### src/rtl/fetch_sequencer.sv
// Multicycle core front end: PC, instruction fetch over req/ack, stage sequencing
// and end-of-instruction next-PC selection with a return-address stack.
module fetch_sequencer #(
  parameter int            AW        = 16,
  parameter int            RAS_DEPTH = 8,
  parameter logic [AW-1:0] RESET_PC  = '0
) (
  input  logic          clk,
  input  logic          rst_n,
  output logic          imem_req,
  output logic [AW-1:0] imem_addr,
  input  logic          imem_ack,
  input  logic [31:0]   imem_rdata,
  output logic [31:0]   instr,
  output logic [5:0]    opcode,
  output logic          instr_valid,
  output logic [2:0]    stage,
  output logic [AW-1:0] pc,
  input  logic [1:0]    branch,
  input  logic          brfl_control,
  input  logic          flag,
  input  logic [AW-1:0] branch_target,
  input  logic          push,
  input  logic          pop,
  input  logic          halt,
  output logic          ras_overflow,
  output logic          ras_underflow,
  output logic          halted
);

  localparam int IW = $clog2(RAS_DEPTH);
  localparam int PW = IW + 1;

  localparam logic [2:0] S_IFH  = 3'b000;
  localparam logic [2:0] S_ID   = 3'b001;
  localparam logic [2:0] S_EX   = 3'b010;
  localparam logic [2:0] S_MEM  = 3'b011;
  localparam logic [2:0] S_WB   = 3'b100;
  localparam logic [2:0] S_HALT = 3'b101;

  localparam logic [31:0] NOP = 32'h0400_0000;

  logic [2:0]    stage_q;
  logic [AW-1:0] pc_q;
  logic [31:0]   instr_q;
  logic          req_q;
  logic [PW-1:0] ptr_q;
  logic          ovf_q;
  logic          unf_q;
  logic [AW-1:0] ras [RAS_DEPTH];

  logic [AW-1:0] pc_inc;
  logic [AW-1:0] pc_nxt;
  logic [AW-1:0] ras_wdata;
  logic [PW-1:0] ptr_nxt;
  logic [PW-1:0] ptr_dec;
  logic [IW-1:0] top_idx;
  logic [IW-1:0] ras_widx;
  logic          ras_we;
  logic          set_ovf;
  logic          set_unf;
  logic          go_halt;
  logic          empty;
  logic          full;

  assign pc_inc  = pc_q + AW'(1);
  assign ptr_dec = ptr_q - PW'(1);
  assign top_idx = ptr_dec[IW-1:0];
  assign empty   = (ptr_q == '0);
  assign full    = (ptr_q == PW'(RAS_DEPTH));

  // Next-PC / RAS decision, only meaningful in WB
  always_comb begin
    pc_nxt    = pc_inc;
    ptr_nxt   = ptr_q;
    ras_we    = 1'b0;
    ras_widx  = ptr_q[IW-1:0];
    ras_wdata = pc_inc;
    set_ovf   = 1'b0;
    set_unf   = 1'b0;
    go_halt   = 1'b0;
    if (stage_q == S_WB) begin
      if (halt) begin
        go_halt = 1'b1;
        pc_nxt  = pc_q;
      end else if (branch == 2'b01 && push && pop) begin
        if (empty) begin
          set_unf = 1'b1;
        end else begin
          pc_nxt   = ras[top_idx];
          ras_we   = 1'b1;
          ras_widx = top_idx;
        end
      end else if (branch == 2'b01 && push) begin
        pc_nxt = branch_target;
        if (full) begin
          set_ovf = 1'b1;
        end else begin
          ras_we  = 1'b1;
          ptr_nxt = ptr_q + PW'(1);
        end
      end else if (branch == 2'b01 && pop) begin
        if (empty) begin
          set_unf = 1'b1;
        end else begin
          pc_nxt  = ras[top_idx];
          ptr_nxt = ptr_dec;
        end
      end else if (branch == 2'b10) begin
        if (!brfl_control || flag) pc_nxt = branch_target;
      end
    end
  end

  always_ff @(posedge clk) begin
    if (ras_we) ras[ras_widx] <= ras_wdata;
  end

  // The request is registered, so the first IFH cycle after reset only raises it
  always_ff @(posedge clk or negedge rst_n) begin
    if (!rst_n) begin
      stage_q <= S_IFH;
      pc_q    <= RESET_PC;
      instr_q <= NOP;
      req_q   <= 1'b0;
      ptr_q   <= '0;
      ovf_q   <= 1'b0;
      unf_q   <= 1'b0;
    end else begin
      case (stage_q)
        S_IFH: begin
          if (!req_q) begin
            req_q <= 1'b1;
          end else if (imem_ack) begin
            instr_q <= imem_rdata;
            req_q   <= 1'b0;
            stage_q <= S_ID;
          end
        end
        S_ID:  stage_q <= S_EX;
        S_EX:  stage_q <= S_MEM;
        S_MEM: stage_q <= S_WB;
        S_WB: begin
          pc_q  <= pc_nxt;
          ptr_q <= ptr_nxt;
          ovf_q <= ovf_q | set_ovf;
          unf_q <= unf_q | set_unf;
          if (go_halt) begin
            stage_q <= S_HALT;
          end else begin
            stage_q <= S_IFH;
            req_q   <= 1'b1;
          end
        end
        default: stage_q <= S_HALT;
      endcase
    end
  end

  assign imem_req      = req_q && (stage_q == S_IFH);
  assign imem_addr     = pc_q;
  assign instr         = instr_q;
  assign opcode        = instr_q[31:26];
  assign instr_valid   = (stage_q == S_ID) || (stage_q == S_EX) ||
                         (stage_q == S_MEM) || (stage_q == S_WB);
  assign stage         = stage_q;
  assign pc            = pc_q;
  assign ras_overflow  = ovf_q;
  assign ras_underflow = unf_q;
  assign halted        = (stage_q == S_HALT);

endmodule

### config.mk
export PLATFORM = asap7
export DESIGN_NAME = fetch_sequencer
export DESIGN_NICKNAME = d
export VERILOG_FILES = /design/src/rtl/fetch_sequencer.sv
export SDC_FILE = /design/constraint.sdc
export NUM_CORES = 1
export LEC_CHECK = 0
export BUFFER_PORTS_ARGS = -buffer_cell BUFx2_ASAP7_75t_R
export CAP_MARGIN = 20
export CORE_MARGIN = 1
export CORE_UTILIZATION = 55
export CORNER = TC
export CTS_CLUSTER_SIZE = 14
export DETAILED_ROUTE_END_ITERATION = 7
export PLACE_DENSITY_LB_ADDON = 0.05
export SLEW_MARGIN = 40
export SYNTH_ARGS = -nofsm -noshare
export SYNTH_HDL_FRONTEND = slang
export SYNTH_SLANG_ARGS = --single-unit
### constraint.sdc
# times in ps, capacitances in fF
create_clock -name clk -period 604 [get_ports clk]
set_input_delay 90.6 -clock clk [delete_from_list [all_inputs] [get_ports clk]]
set_output_delay 90.6 -clock clk [all_outputs]
set_load 2 [all_outputs]
# --- After elaboration in Yosys (flattened, before gate mapping) ---
# Memory sizes are Yosys's and may differ from the RTL's.
# Cells that the tools add are included.
classes:
  add_sub_neg: 3
  eq_ne: 13
  muxes: 43
  bitwise: 4
  reduce_logical: 18
op_table:
  columns: ["cell", "count"]
  rows:
  - ["$mux 16", 6]
  - ["$mux 1", 24]
  - ["$mux 3", 7]
  - ["$add 16x1->16 const B", 1]
  - ["$mux 4", 4]
  - ["$pmux 3 s5", 1]
  - ["$ne 2x2->1 const B", 4]
  - ["$eq 3x2->1 const B", 2]
  - ["$eq 3x3->1 const B", 2]
  - ["$reduce_and 2->1", 3]
  - ["$reduce_and 6->1", 1]
  - ["$add 4x1->4 const B", 1]
  - ["$eq 4x4->1 const B", 1]
  - ["$logic_and 1x1->1", 4]
  - ["$logic_not 4->1", 1]
  - ["$logic_or 1x1->1", 4]
  - ["$reduce_bool 2->1", 2]
  - ["$sub 4x1->4 const B", 1]
  - ["$eq 3x1->1 const B", 1]
  - ["$logic_not 3->1", 1]
  - ["$reduce_and 3->1", 1]
  - ["$eq 2x1->1 const B", 1]
  - ["$eq 2x2->1 const B", 1]
  - ["$ne 2x1->1 const B", 1]
  - ["other kinds (4)", 6]
totals:
  register_bits: 58
  ram_bits: 128
  wordCells: 89
  mem_count: 1
memory_table:
  columns: ["name", "depth", "width", "read_ports", "rd_clocked_by_memory_dff", "wr", "line", "source"]
  rows:
  - ["ras", 8, 16, 1, 0, 1, "50", "logic [AW-1:0] ras [RAS_DEPTH];"]

# --- Logic depth before layout (Yosys ltp) ---
# Gate-level depths: netlist of the first run.
depth:
  word_depth: 8
  depth_mapped: 9

# --- Worst setup path after synthesis of the first run ---
# No wires, ideal clock.
synth_timing:
  kind: "input port to flip-flop"
  start: "input pop"
  end: "memory ras[5][10]"
  setup_ps: 19.7
  t_arrival_ps: 330.7
  t_required_ps: 584.3
  setup_slack_ps: 253.7
  path_stages: 8
  path_buffers: 2
  cell_sequence: "INVx1 -> OR3x1 -> BUFx2 -> OR5x1 -> AO21x1 -> BUFx2 -> NAND2x1 -> OA21x2"
synth_between:
  elab_chain_len: 6
synth_rtl:
  columns: ["element", "line", "source"]
  rows:
  - ["start, declared", "24", "input logic pop,"]
  - ["$logic_and 1x1->1 *", "86", "end else if (branch == 2'b01 && push && pop) begin"]
  - ["$mux 1", "86", null]
  - ["$mux 1", "83", "if (halt) begin"]
  - ["$mux 1", "82", "if (stage_q == S_WB) begin"]
  - ["$mux 1", "116", "if (ras_we) ras[ras_widx] <= ras_wdata;"]
  - ["$mux 1 (implied by the code)", "116", null]
  - ["end, declared", "50", null]
# Every way passes the cells marked *; elsewhere a longest branch is shown, timed or not.

# --- Worst setup path after layout of the first run ---
layout_timing:
  start: "register ptr_q[0]"
  end: "memory ras[5][5]"
layout_between:
  elab_chain_len: 8
layout_rtl:
  columns: ["element", "line", "source"]
  rows:
  - ["start, declared", "47", "logic [PW-1:0] ptr_q;"]
  - ["start signal, assigned", "145", "ptr_q <= ptr_nxt;"]
  - ["$eq 4x4->1", "70", "assign full = (ptr_q == PW'(RAS_DEPTH));"]
  - ["$mux 1", "96", "if (full) begin"]
  - ["$mux 1", "94", "end else if (branch == 2'b01 && push) begin"]
  - ["$mux 1", "86", null]
  - ["$mux 1", "83", null]
  - ["$mux 1", "82", null]
  - ["$mux 1", "116", null]
  - ["$mux 1 (implied by the code)", "116", null]
# Several ways; a longest one is shown, not always the timed one.

==> run summary, run 1 <==
The arrival time of the worst setup path is 516 ps. In this run, synthesis produced a sequential element count of 186. The last weighted congestion value of the routability-driven placer is 0.571. The required time reported for the critical path endpoint came out at 677 ps. For the pin with the worst max-slew slack, the measured transition is roughly 160 ps. Cell internal power was estimated by the tool at between 1000 and 1500 µW. The count of standard-cell rows is 58. The TritonCTS buffer count came out at 17. The clock slew seen by the registers of the worst setup and hold paths came out at 20 ps. The period utilization came out at about three quarters. Setup repair after global routing left no endpoint under its margin. The worst register-to-register path ends at ras[5][5]. The total of fill cells in the finished design came out at 1346. The clock latency on the worst-skew pair is between 80 and 90 ps. The synthesized area per cell came out at 0.133 µm². The number of diodes added for antenna fixing came out at 0. Dividing the detail-routed via count by the number of cells gives about 7.6. The die area came out at around 320 µm².

The post-synth design cell area came out at between 100 and 150 µm². The final critical-path setup slack came out at roughly 160 ps. The cell total after placement is approximately 1300.

The total power density per cell area came out at approximately 11000 nW/µm². The root buffer cell chosen for the clock tree is BUFx4_ASAP7_75t_R. The warning count from the yosys run is 1. The aggregate global routing overflow is 0.

The top fanout value on the critical path came out at 36. The hold violation total from the final report came out at 0. The sequential fraction of the synthesis area came out at around 43%. For flop-to-flop paths, the worst setup slack is 161 ps. The fraction of final layout cells with drive strength greater than 1 came out at between 30% and 40%. The initial standard-cell utilization of the core came out at between 50% and 60%.

The first routing iteration left ~220 violations. The flow ran to the end, and the final reports show no timing, DRC or antenna violations. The detail route stage leaves a number of antenna-violating nets equal to 0. The tightest slew margin relative to the limit is around half.

Summed over all nets, the half-perimeter wirelength after detailed placement is around 2.2 mm. The routed design uses 1.43 mm of M3 wire. The worst register-to-register path begins at ptr_q[0]. The max-capacitance violation count came out at 0. The count of mapped cells out of synthesis came out at 1034. The number of global-route vias before repair came out at ~8500. The horizontal die dimension came out at 17.8 µm. For this design, the CTS-stage hold fixing added 0 buffers. The clock tree from TritonCTS is built.

For this run, the post-layout net count is 1234. The worst clock skew on the final layout is approximately 7.1 ps. The worst setup path is captured at a register. The deepest level of the CTS H-tree is 4. The final standard cell count with taps included and fillers excluded came out at around 1300.

The smallest clock period supported by the final layout is computed as roughly 440 ps. The switching power as a share of total power is between 30% and 40%. Once the clock tree was built, the setup fixing pass inserted 0 buffers. The worst setup slack before clock tree synthesis came out at roughly 160 ps. The number of gates resized after CTS came out at 0.

The standby leakage power is between 0.1 and 0.15 µW. The top-level port count came out at 136. The classification of the worst setup path is reg2reg. The total M4 wirelength after detailed routing is approximately 300 µm. The cell with the largest stage delay on the worst path is DFFASRHQNx1_ASAP7_75t_R. Derived from the worst setup path, the maximum achievable clock frequency is between 2 and 2.5 GHz. In the final layout, flip-flops and latches occupy 59.3 µm².

After detailed routing, the average wire length per cell comes to 2.38 µm. The launching element type of the critical path is a register. The core outline area is about 250 µm². The first detailed-routing pass took 4 iterations. For this block, wires on M2 add up to between 1 and 1.5 mm. The area of the multi-input gates came out at a little under 70 µm². The distinct cell type count of the synthesized netlist came out at 36.

The global-route wire length before repair came out at roughly 4.7 mm. The height of the die is 17.8 µm. The maximum vdd drop is 4.38 mV. The growth of design area from synthesis to finish came out at 13.7%. The critical path's largest stage delay came out at ~63 ps. The total number of clock tree sinks came out at between 150 and 200. Summed over all layers, the routed wires come to 3.11 mm. The relative contribution of sequential cells to total power is 34.3%. The count of unresolved DRC violations after routing came out at 0.

For the worst flop-to-flop path, the logic depth is 9. The type of the tightest min-delay check is in2async. The critical path goes through BUFx3 -> INVx1 -> BUFx3 -> NAND2x1 -> OR5x1 -> AO21x1 -> BUFx6f -> NAND2x1 -> OA21x2. The final number of max-transition violations came to 0. The total negative slack is 0 ps.

The final setup violation count is 0. The via count of the routed design came out at 9868. Per report_power, the combinational group accounts for between 40% and 50% of the total.

The maximum count of clock buffers along a single path came out at 2. The quantity of I/O buffers inserted on ports is roughly 140. The all-layer global routing usage is 11.6%. The clock network is responsible for between 10% and 20% of the overall power.

Entering global routing, the biggest net connects 64 pins. The analysis attributes to net switching a power of roughly 650 µW.
-- logic make-up after synthesis --
kind of cell / share of synthesized area [%]
compound gates: 26.1
xor+xnor: 2.33
buf+inv: 7.58
flops: 43.1
other cells: 0.0318
simple gates: 20.8
-- Yosys cell counts --
library cell,instances,share of area [%]
AND4x1_ASAP7_75t_R,9,0.67
AND3x1_ASAP7_75t_R,18,1.1
OA31x2_ASAP7_75t_R,2,0.32
AOI22x1_ASAP7_75t_R,4,0.42
AO32x1_ASAP7_75t_R,10,0.85
OAI22x1_ASAP7_75t_R,2,0.21
AND2x2_ASAP7_75t_R,49,3.1
DFFHQNx1_ASAP7_75t_R,128,27
NAND2x1_ASAP7_75t_R,147,9.4
INVx3_ASAP7_75t_R,1,0.053
OA21x2_ASAP7_75t_R,115,8.5
OR4x1_ASAP7_75t_R,12,0.89
XOR2x2_ASAP7_75t_R,2,0.23
OR2x2_ASAP7_75t_R,10,0.64
AO211x2_ASAP7_75t_R,3,0.51
AO21x1_ASAP7_75t_R,98,6.2
DFFASRHQNx1_ASAP7_75t_R,58,16
BUFx2_ASAP7_75t_R,88,4.7
OA211x2_ASAP7_75t_R,25,2.1
OA222x2_ASAP7_75t_R,12,1.5
AO221x1_ASAP7_75t_R,9,0.95
OR5x1_ASAP7_75t_R,4,0.34
OA33x2_ASAP7_75t_R,1,0.11
INVx1_ASAP7_75t_R,88,2.8
BUFx3_ASAP7_75t_R,1,0.064
OAI21x1_ASAP7_75t_R,25,2.1
AOI21x1_ASAP7_75t_R,5,0.42
AOI211x1_ASAP7_75t_R,3,0.38
AO22x1_ASAP7_75t_R,1,0.095
AO33x2_ASAP7_75t_R,1,0.11
OR3x1_ASAP7_75t_R,21,1.3
TIEHIx1_ASAP7_75t_R,1,0.032
OA22x2_ASAP7_75t_R,10,1.1
NOR2x1_ASAP7_75t_R,52,3.3
AO222x2_ASAP7_75t_R,1,0.13
XNOR2x2_ASAP7_75t_R,18,2.1
-- placed cells by master (no fill, tap or decap), types with 11 or more instances in the layout --
cell / count
AND2x2_ASAP7_75t_R: 49
NAND2x1_ASAP7_75t_R: 147
OR4x1_ASAP7_75t_R: 12
DFFASRHQNx1_ASAP7_75t_R: 58
XNOR2x2_ASAP7_75t_R: 18
OA21x2_ASAP7_75t_R: 115
NOR2x1_ASAP7_75t_R: 52
BUFx10_ASAP7_75t_R: 16
TIEHIx1_ASAP7_75t_R: 58
OR3x1_ASAP7_75t_R: 21
AO21x1_ASAP7_75t_R: 98
BUFx2_ASAP7_75t_R: 135
OAI21x1_ASAP7_75t_R: 25
INVx1_ASAP7_75t_R: 88
DFFHQNx1_ASAP7_75t_R: 128
OA222x2_ASAP7_75t_R: 12
BUFx3_ASAP7_75t_R: 11
OA211x2_ASAP7_75t_R: 25
AND3x1_ASAP7_75t_R: 18
-- worst max-delay path: cells and delay by family (launching register included) --
kind	cells	cell delay, ps
buffers and inverters	4	157
AND/OR/NAND/NOR	3	100
AO/OA/AOI/OAI	2	80
flip-flops	1	63
-- stage by stage --
stage | total power (µW) | hold slack [ps] | util, % | cell area, µm²
3_5_place_dp | 1340 | 51.7 | 60.3 | 149
3_3_place_gp | 1330 | 51.1 | 60.0 | 148
5_1_grt | 1700 | 4.56 | 63.3 | 156
4_1_cts | 1650 | 20.6 | 63.0 | 156
6_report | 1650 | 9.28 | 63.3 | 156
2_1_floorplan | 1180 | 49.8 | - | 140
-- power by group through the flow --
stage                     Sequential, µW  Combinational, µW  Clock, µW
final                                565                768        313
after global routing                 570                802        326
after CTS                            565                767        315
after detailed placement             578                764          0
after global placement               577                758          0
after floorplan                      566                615          0
-- final cells by class --
type	instances	area share, %
repair buffers	155	8.14
inverters	89	2.51
well taps	116	2.16
tie cells	58	1.62
multi-input cells	669	43.3
clock inverters	14	1.87
flip-flops and latches	186	37.9
clock buffers	18	2.43
-- state kept, by name (all words and copies together) (netlist names) --
name	count
ras	128
req_q	1
instr	32
ras_overflow	1
imem_addr	16
ptr_q	4
stage	3
ras_underflow	1
-- worst max-delay path by stage --
stage	to	cells after the start	from	slack [ps]
floorplan	ras[5][10]	8	pop	254
global placement	ras[7][1]	7	halt	164
detailed placement	ras[7][1]	7	halt	164
CTS	ras[7][1]	6	stage[2]	171
global route	ras[5][2]	9	ptr_q[0]	151
finish	ras[5][5]	9	ptr_q[0]	161
-- metal layers --
metal / track usage (%) / up-vias / part of all wire, %
M7: 0 / - / 0
M6: 0 / 0 / 0
M5: 2.08 / 2 / 1.9
M4: 2.96 / 80 / 9.7
M3: 22.2 / 618 / 46
M2: 29.4 / 5455 / 42
M1: - / 3713 / -
No activity file was read; power rests on OpenSTA's default activity.
==> inputs of run 2 (changes only) <==
ABC_AREA = 1   (was unset)
clock period = 448 ps   (was 604 ps; I/O delays follow)
==> run summary, run 2 <==
The run finished with clean final reports. The count of cells along the worst register-to-register path came out at 10. The HPWL after detailed placement is just under 3 mm. The total power is between 2000 and 3000 µW. between 100 and 150 I/O pins were placed. The floorplan step set the die height to ~20 µm. Ranked by flip-flop count, first place goes to ras. The aggregate global routing overflow is 0. The total negative slack is 0 ps. The initial standard-cell utilization of the core is approximately 56%. The max-capacitance violation count is 0. The number of global-route vias before repair is 10700.

The count of standard-cell rows is 64. The library cell with the largest summed area after synthesis is DFFHQNx1_ASAP7_75t_R. For this run, the leading register cell type out of synthesis is DFFHQNx1_ASAP7_75t_R. The slack of the worst reg-to-reg path is between 20 and 25 ps. The number of nets with antenna violations after routing is 0. Detailed routing placed a total of 1.91 mm of wire on M3.

The quantity of I/O buffers inserted on ports came out at around 140. Setup repair after global routing left no endpoint under its margin. Static timing analysis puts the maximum clock frequency at about 2.3 GHz. The maximum count of clock buffers along a single path is 2.

After synthesis, the most frequently instantiated cells are NOR2x1_ASAP7_75t_R, INVx1_ASAP7_75t_R, OAI21x1_ASAP7_75t_R. The M2 wire length is ~1.6 mm. The final critical delay including setup and external delays is 426 ps. The first global-routing pass estimated 5.92 mm of wire. The total number of clock tree sinks is 186. The final cell utilization of the core is between 60% and 70%. The top cell types in the final layout, fill and taps aside, are NOR2x1_ASAP7_75t_R, INVx1_ASAP7_75t_R, OAI21x1_ASAP7_75t_R. The most common cell after layout, fill and taps aside is NOR2x1_ASAP7_75t_R.

The most common cell in the synthesized netlist is NOR2x1_ASAP7_75t_R. The worst hold path stage count is 3. The type of the tightest min-delay check is in2reg. The sequential fraction of the synthesis area came out at roughly a third. The proportion of netlist area held by the largest area contributor came out at around 22%. The number of diodes added for antenna fixing is 0.

The via count of the routed design is between 10000 and 15000. The cell chosen for the clock root is BUFx4_ASAP7_75t_R. TritonCTS built the clock tree. The clock slew seen by the registers of the worst setup and hold paths came out at 19 ps. The async set-or-reset flop fraction in the synthesized netlist is 31.2%. For this run, design rule violations remaining after detail routing come to 0. Summed over all cells, the static leakage comes to approximately 0.15 µW.

Across all hold checks on the routed design, the worst slack comes to 4.79 ps. Ranked by total cell area, the synthesized netlist is headed by DFFHQNx1_ASAP7_75t_R, DFFASRHQNx1_ASAP7_75t_R, OAI21x1_ASAP7_75t_R, NOR2x1_ASAP7_75t_R, NOR3x1_ASAP7_75t_R. The hold violation total from the final report was 0. The register with the most flip-flops in the layout has between 100 and 150 of them. Fill cells in the final layout number approximately 1700. The arrival time of the worst setup path is 499 ps.

The classification of the worst setup path is reg2reg. The total power density per cell area came out at roughly 14000 nW/µm². For the pin with the worst max-slew slack, the measured transition is roughly 140 ps. The clock reaches the later pin of the worst-skew pair after about 90 ps.

The ratio of routed vias to standard cells came out at about 7.2. The fraction of final layout cells with drive strength greater than 1 came out at a little under a quarter. Clock skew on the completed layout was measured at slightly above 8 ps. The count of nets after finishing came out at approximately 1600. For this run, the number of Yosys warnings is 1. The worst setup path is launched from a register. The total M4 wirelength after detailed routing is approximately 330 µm. The worst setup path is captured at a register. The first TritonRoute pass finished after 4 iterations. The die covers around 380 µm². The period utilization is between 90% and 100%. The last weighted congestion value of the routability-driven placer came out at 0.612. The startpoint identified for the worst hold timing path is branch_target[0].

The number of gates resized after CTS came out at 0. The count of mapped cells out of synthesis is ~1300. The tightest slew margin relative to the limit is 56.2%. The core outline area is around 300 µm². The number of buffers inserted to repair setup after CTS came out at 0. The hold buffer count at cts came out at 33.

The routed design has about 3.9 mm of wire. The maximum vdd drop is 4.41 mV. After detailed routing, the average wire length per cell comes to about 2.3 µm. The critical register-to-register path startpoint is stage[2]. The TritonCTS buffer count came out at 17. The final setup violation count came out at 0. The all-layer global routing usage came out at 12.4%. For this block, the initial DRC count from the detailed router was 223. The pin count of the biggest net entering global routing came out at 49. The final number of max-transition violations came out at 0. The distinct cell type count of the synthesized netlist came out at 35.

The horizontal die dimension came out at 19.5 µm. Counting flops and latches in the post-synthesis netlist gives around 190. The required time reported for the critical path endpoint came out at 521 ps.

Averaged over all synthesized cells, the footprint is 0.126 µm². From synthesis to final layout, the design area changed by 13.4%. The deepest level of the CTS H-tree is 4.

The worst hold path terminates at imem_addr[0]. The post-synth design cell area came out at ~170 µm². In this run the critical register-to-register path is captured at ras[7][10]. The top fanout value on the critical path is 33.
==> run 2: cell families after synthesis <==
family,Yosys count,synth area share (%)
XOR/XNOR,13,1.24
other,1,0.0260
AND/OR/NAND/NOR,432,26.4
flip-flops,186,35.2
buffers and inverters,308,10.1
AO/OA/AOI/OAI,401,26.9
==> run 2: worst max-delay path by stage <==
stage               startpoint          to
floorplan            branch[1]  ras[3][10]
global placement      ptr_q[2]   ras[3][0]
detailed placement    ptr_q[2]  ras[3][15]
CTS                   stage[2]  ras[3][15]
global route          stage[2]  ras[3][15]
finish                stage[2]  ras[7][10]
==> run 2: final cells by class <==
class                   instances  area, µm²  share of cell area, %
clock buffers                  21       4.88                   2.56
clock inverters                11       2.65                   1.39
inverters                     212       9.39                   4.92
multi-input cells             846       91.9                   48.2
flip-flops and latches        186       59.3                   31.1
well taps                     128       3.73                   1.96
tie cells                      58       2.54                   1.33
repair buffers                213       16.5                   8.63
==> run 2: per-stage QoR <==
| stage | cell area [µm²] | setup WS [ps] | instances |
|---|---|---|---|
| after floorplan | 171 | 60.6 | 1398 |
| after global placement | 181 | 34.2 | 1610 |
| after detailed placement | 181 | 29.1 | 1610 |
| after CTS | 191 | 27.0 | 1675 |
| after global routing | 191 | 2.38 | 1675 |
| final | 191 | 22.1 | 1675 |
==> run 2: report_power, final <==
group	total [µW]	switching (µW)	internal [µW]
clock	464	215	250
sequential	800	102	697
combinational	1460	967	494
total	2730	1280	1440
==> run 2: metal layers <==
| metal | global-route usage (%) | vias up | share of wire [%] |
|---|---|---|---|
| M1 | - | 4595 | - |
| M2 | 30.7 | 6606 | 41 |
| M3 | 24.9 | 701 | 49 |
| M4 | 2.48 | 112 | 8.3 |
| M5 | 2.40 | 0 | 2.3 |
| M6 | 0 | 0 | 0 |
| M7 | 0 | - | 0 |
==> run 2: critical path: stages (launching register included) <==
cell and delay [ps]:
DFFASRHQNx1_ASAP7_75t_R 82, NOR2x1_ASAP7_75t_R 32, NAND2x2_ASAP7_75t_R 21, BUFx3_ASAP7_75t_R 37, NOR2x1_ASAP7_75t_R 25, NAND2x1_ASAP7_75t_R 25, OAI21x1_ASAP7_75t_R 27, NAND2x2_ASAP7_75t_R 48
BUFx6f_ASAP7_75t_R 48, NOR3x1_ASAP7_75t_R 31, NOR2x1_ASAP7_75t_R 15
==> inputs of run 3 (changes only) <==
REMOVE_ABC_BUFFERS = 1   (was unset)
==> run summary, run 3 (synthesis results as in run 2) <==
The flip-flop count of the largest register, all copies and words added is between 100 and 150. Counting every sink on the clock net gives about 190. Setup repair after global routing left no endpoint under its margin.

Using the TritonRoute via totals, the vias-per-cell ratio works out to between 7 and 8. Setup violations remaining at the end of the flow were counted as 0. TritonCTS built the clock tree. The count of cells along the worst register-to-register path is 10.

The launching element type of the critical path is a register. The deepest level of the CTS H-tree is 4. The initial detailed-routing violation count came out at 155. The die covers approximately 380 µm². The final number of max-transition violations came out at 0.

The period utilization is a little over nine tenths. The count of standard-cell rows came out at 64. The post-route netlist has about a quarter of its cells at a drive strength greater than 1. The worst clock skew on the final layout is 7.82 ps. For this run, the detailed router's first-pass iteration total came to 4. Once the floorplan was initialized, standard cells occupied between 50% and 60% of the core. The most common cell after layout, fill and taps aside is NOR2x1_ASAP7_75t_R. In this run the standard cell core region covers ~300 µm².

The largest register by flop count is ras. The maximum vdd drop came out at roughly 5.0 mV. The slowest stage of the critical path belongs to the cell DFFASRHQNx1_ASAP7_75t_R. The first global-routing pass estimated between 5 and 6 mm of wire.

The total power density per cell area is 14200 nW/µm². The post-place instance area is 182 µm². Once the clock tree was built, the setup fixing pass inserted 0 buffers. Max-cap violations in this run came to 0. The library cells used most frequently in the layout, excluding fill and tap cells, are NOR2x1_ASAP7_75t_R, INVx1_ASAP7_75t_R, OAI21x1_ASAP7_75t_R. The final standard cell count with taps included and fillers excluded came out at between 1500 and 2000. The quantity of I/O buffers inserted on ports is approximately 140. For this run, design rule violations remaining after detail routing come to 0.

The count of nets after finishing is between 1500 and 2000. The cell sitting at the root of the clock tree is a BUFx4_ASAP7_75t_R. The worst hold path stage count is 3. The HPWL after detailed placement came out at roughly 2.9 mm. The number of diodes added for antenna fixing came out at 0. The number of global-route vias before repair was between 10000 and 15000. On the worst path, the slowest cell contributes a delay of ~83 ps. The last weighted congestion value of the routability-driven placer is approximately 0.59. The post-route cell area came out at slightly below 200 µm². Fill cells in the final layout number around 1600.

By instance count, the cell type seen most on the critical path is NAND2x1_ASAP7_75t_R. The hold violation total from the final report was 0. The required time reported for the critical path endpoint is about 530 ps.

The flow ran to the end, and the final reports show no timing, DRC or antenna violations. The growth of design area from synthesis to finish came out at 14.1%. The top fanout value on the critical path is 16.

The standby leakage power is approximately 0.16 µW. The top-level port count is 136. For the pin with the worst max-slew slack, the measured transition is roughly 150 ps. The worst setup path is captured at a register. The final critical delay including setup and external delays came out at about 430 ps.

The via count of the routed design came out at between 10000 and 15000. Summed over all layers, the global routing overflow is 0. The all-layer global routing usage came out at 12.2%. Wires add up to 3.84 mm. The average routed wire per standard cell is between 2 and 2.5 µm. The number of nets with antenna violations after routing came out at 0. The tightest slew margin relative to the limit is a little over half. The horizontal die dimension came out at between 15 and 20 µm.

The clock latency on the worst-skew pair came out at around 89 ps. The worst setup path is of the reg2reg kind. The TritonCTS buffer count came out at 17. The die is slightly below 20 µm tall. Traced cell by cell, the critical path runs through NOR2x1 -> NAND2x2 -> INVx2 -> AND2x4 -> NAND2x1 -> NAND2x1 -> NAND2x1 -> INVx1 -> NAND2x2 -> OAI21x1. The path class of the tightest hold or removal check is in2reg.

STA puts the critical path data arrival time at 504 ps. The cell total after placement is approximately 1600. The clock slew seen by the registers of the worst setup and hold paths is around 20 ps.

Entering global routing, the biggest net connects 65 pins. The maximum count of clock buffers along a single path is 2. The highest attainable clock frequency came out at between 2 and 2.5 GHz. The final worst hold slack is about 5.6 ps.
==> run 3: where the power goes <==
group | switching, µW | internal (µW) | leakage (µW)
logic | 959 | 507 | 0.108
clock network | 222 | 228 | 0.00874
registers | 103 | 698 | 0.0382
==> run 3: critical path, delay by kind of cell, from the launching register on <==
kind / cells / cell delay, ps
simple gates: 7 / 247
flops: 1 / 83
compound gates: 1 / 18
buf+inv: 2 / 60
==> run 3: per-layer routing <==
metal  GRT usage [%]  share of wire, %  vias up  wire length (µm)
M7                 0                 0        -                 0
M6                 0                 0        0                 0
M5              2.70               2.5        0                95
M4              2.82               9.5      101               364
M3              23.8                48      697              1850
M2              30.3                40     6564              1540
M1                 -                 -     4609                 -
==> run 3: metrics by stage <==
step                utilization (%)  power, µW  setup WS (ps)  TNS, ps
global route                   63.7       2800           7.29        0
CTS                            63.7       2720           31.0        0
global placement               60.3       2270           36.5        0
floorplan                         -       1880           -431   -42883
detailed placement             60.3       2270           35.7        0
finish                         63.7       2720           21.9        0
==> run 3: timing repair <==
| action | in CTS | in global routing |
|---|---|---|
| hold endpoints to repair | 39 | 1 |
| setup endpoints to repair | 0 | 0 |
| resized for setup | 0 | 0 |
| hold buffers | 33 | 1 |
==> run 3: final timing paths <==
| check | to | startpoint | slack (ps) |
|---|---|---|---|
| min in group asynchronous | imem_addr[8] | rst_n | 8 |
| worst max register to register | ras[2][14] | stage[2] | 22 |
| worst min-delay path | imem_addr[3] | branch_target[3] | 6 |
| worst max-delay path | ras[2][14] | stage[2] | 22 |
| worst min register to register | ras_underflow | ras_underflow | 55 |
| max in group asynchronous | instr[10] | rst_n | 328 |
==> run 3: layout make-up <==
class / instances / area, µm² / area share [%]
clock buffer: 20 / 4.36 / 2.27
clock inverter: 12 / 3.40 / 1.77
inverter: 212 / 9.39 / 4.89
multi-input combinational: 846 / 91.9 / 47.9
sequential: 186 / 59.3 / 30.9
tap: 128 / 3.73 / 1.94
tie: 58 / 2.54 / 1.32
timing repair buffer: 220 / 17.4 / 9.04
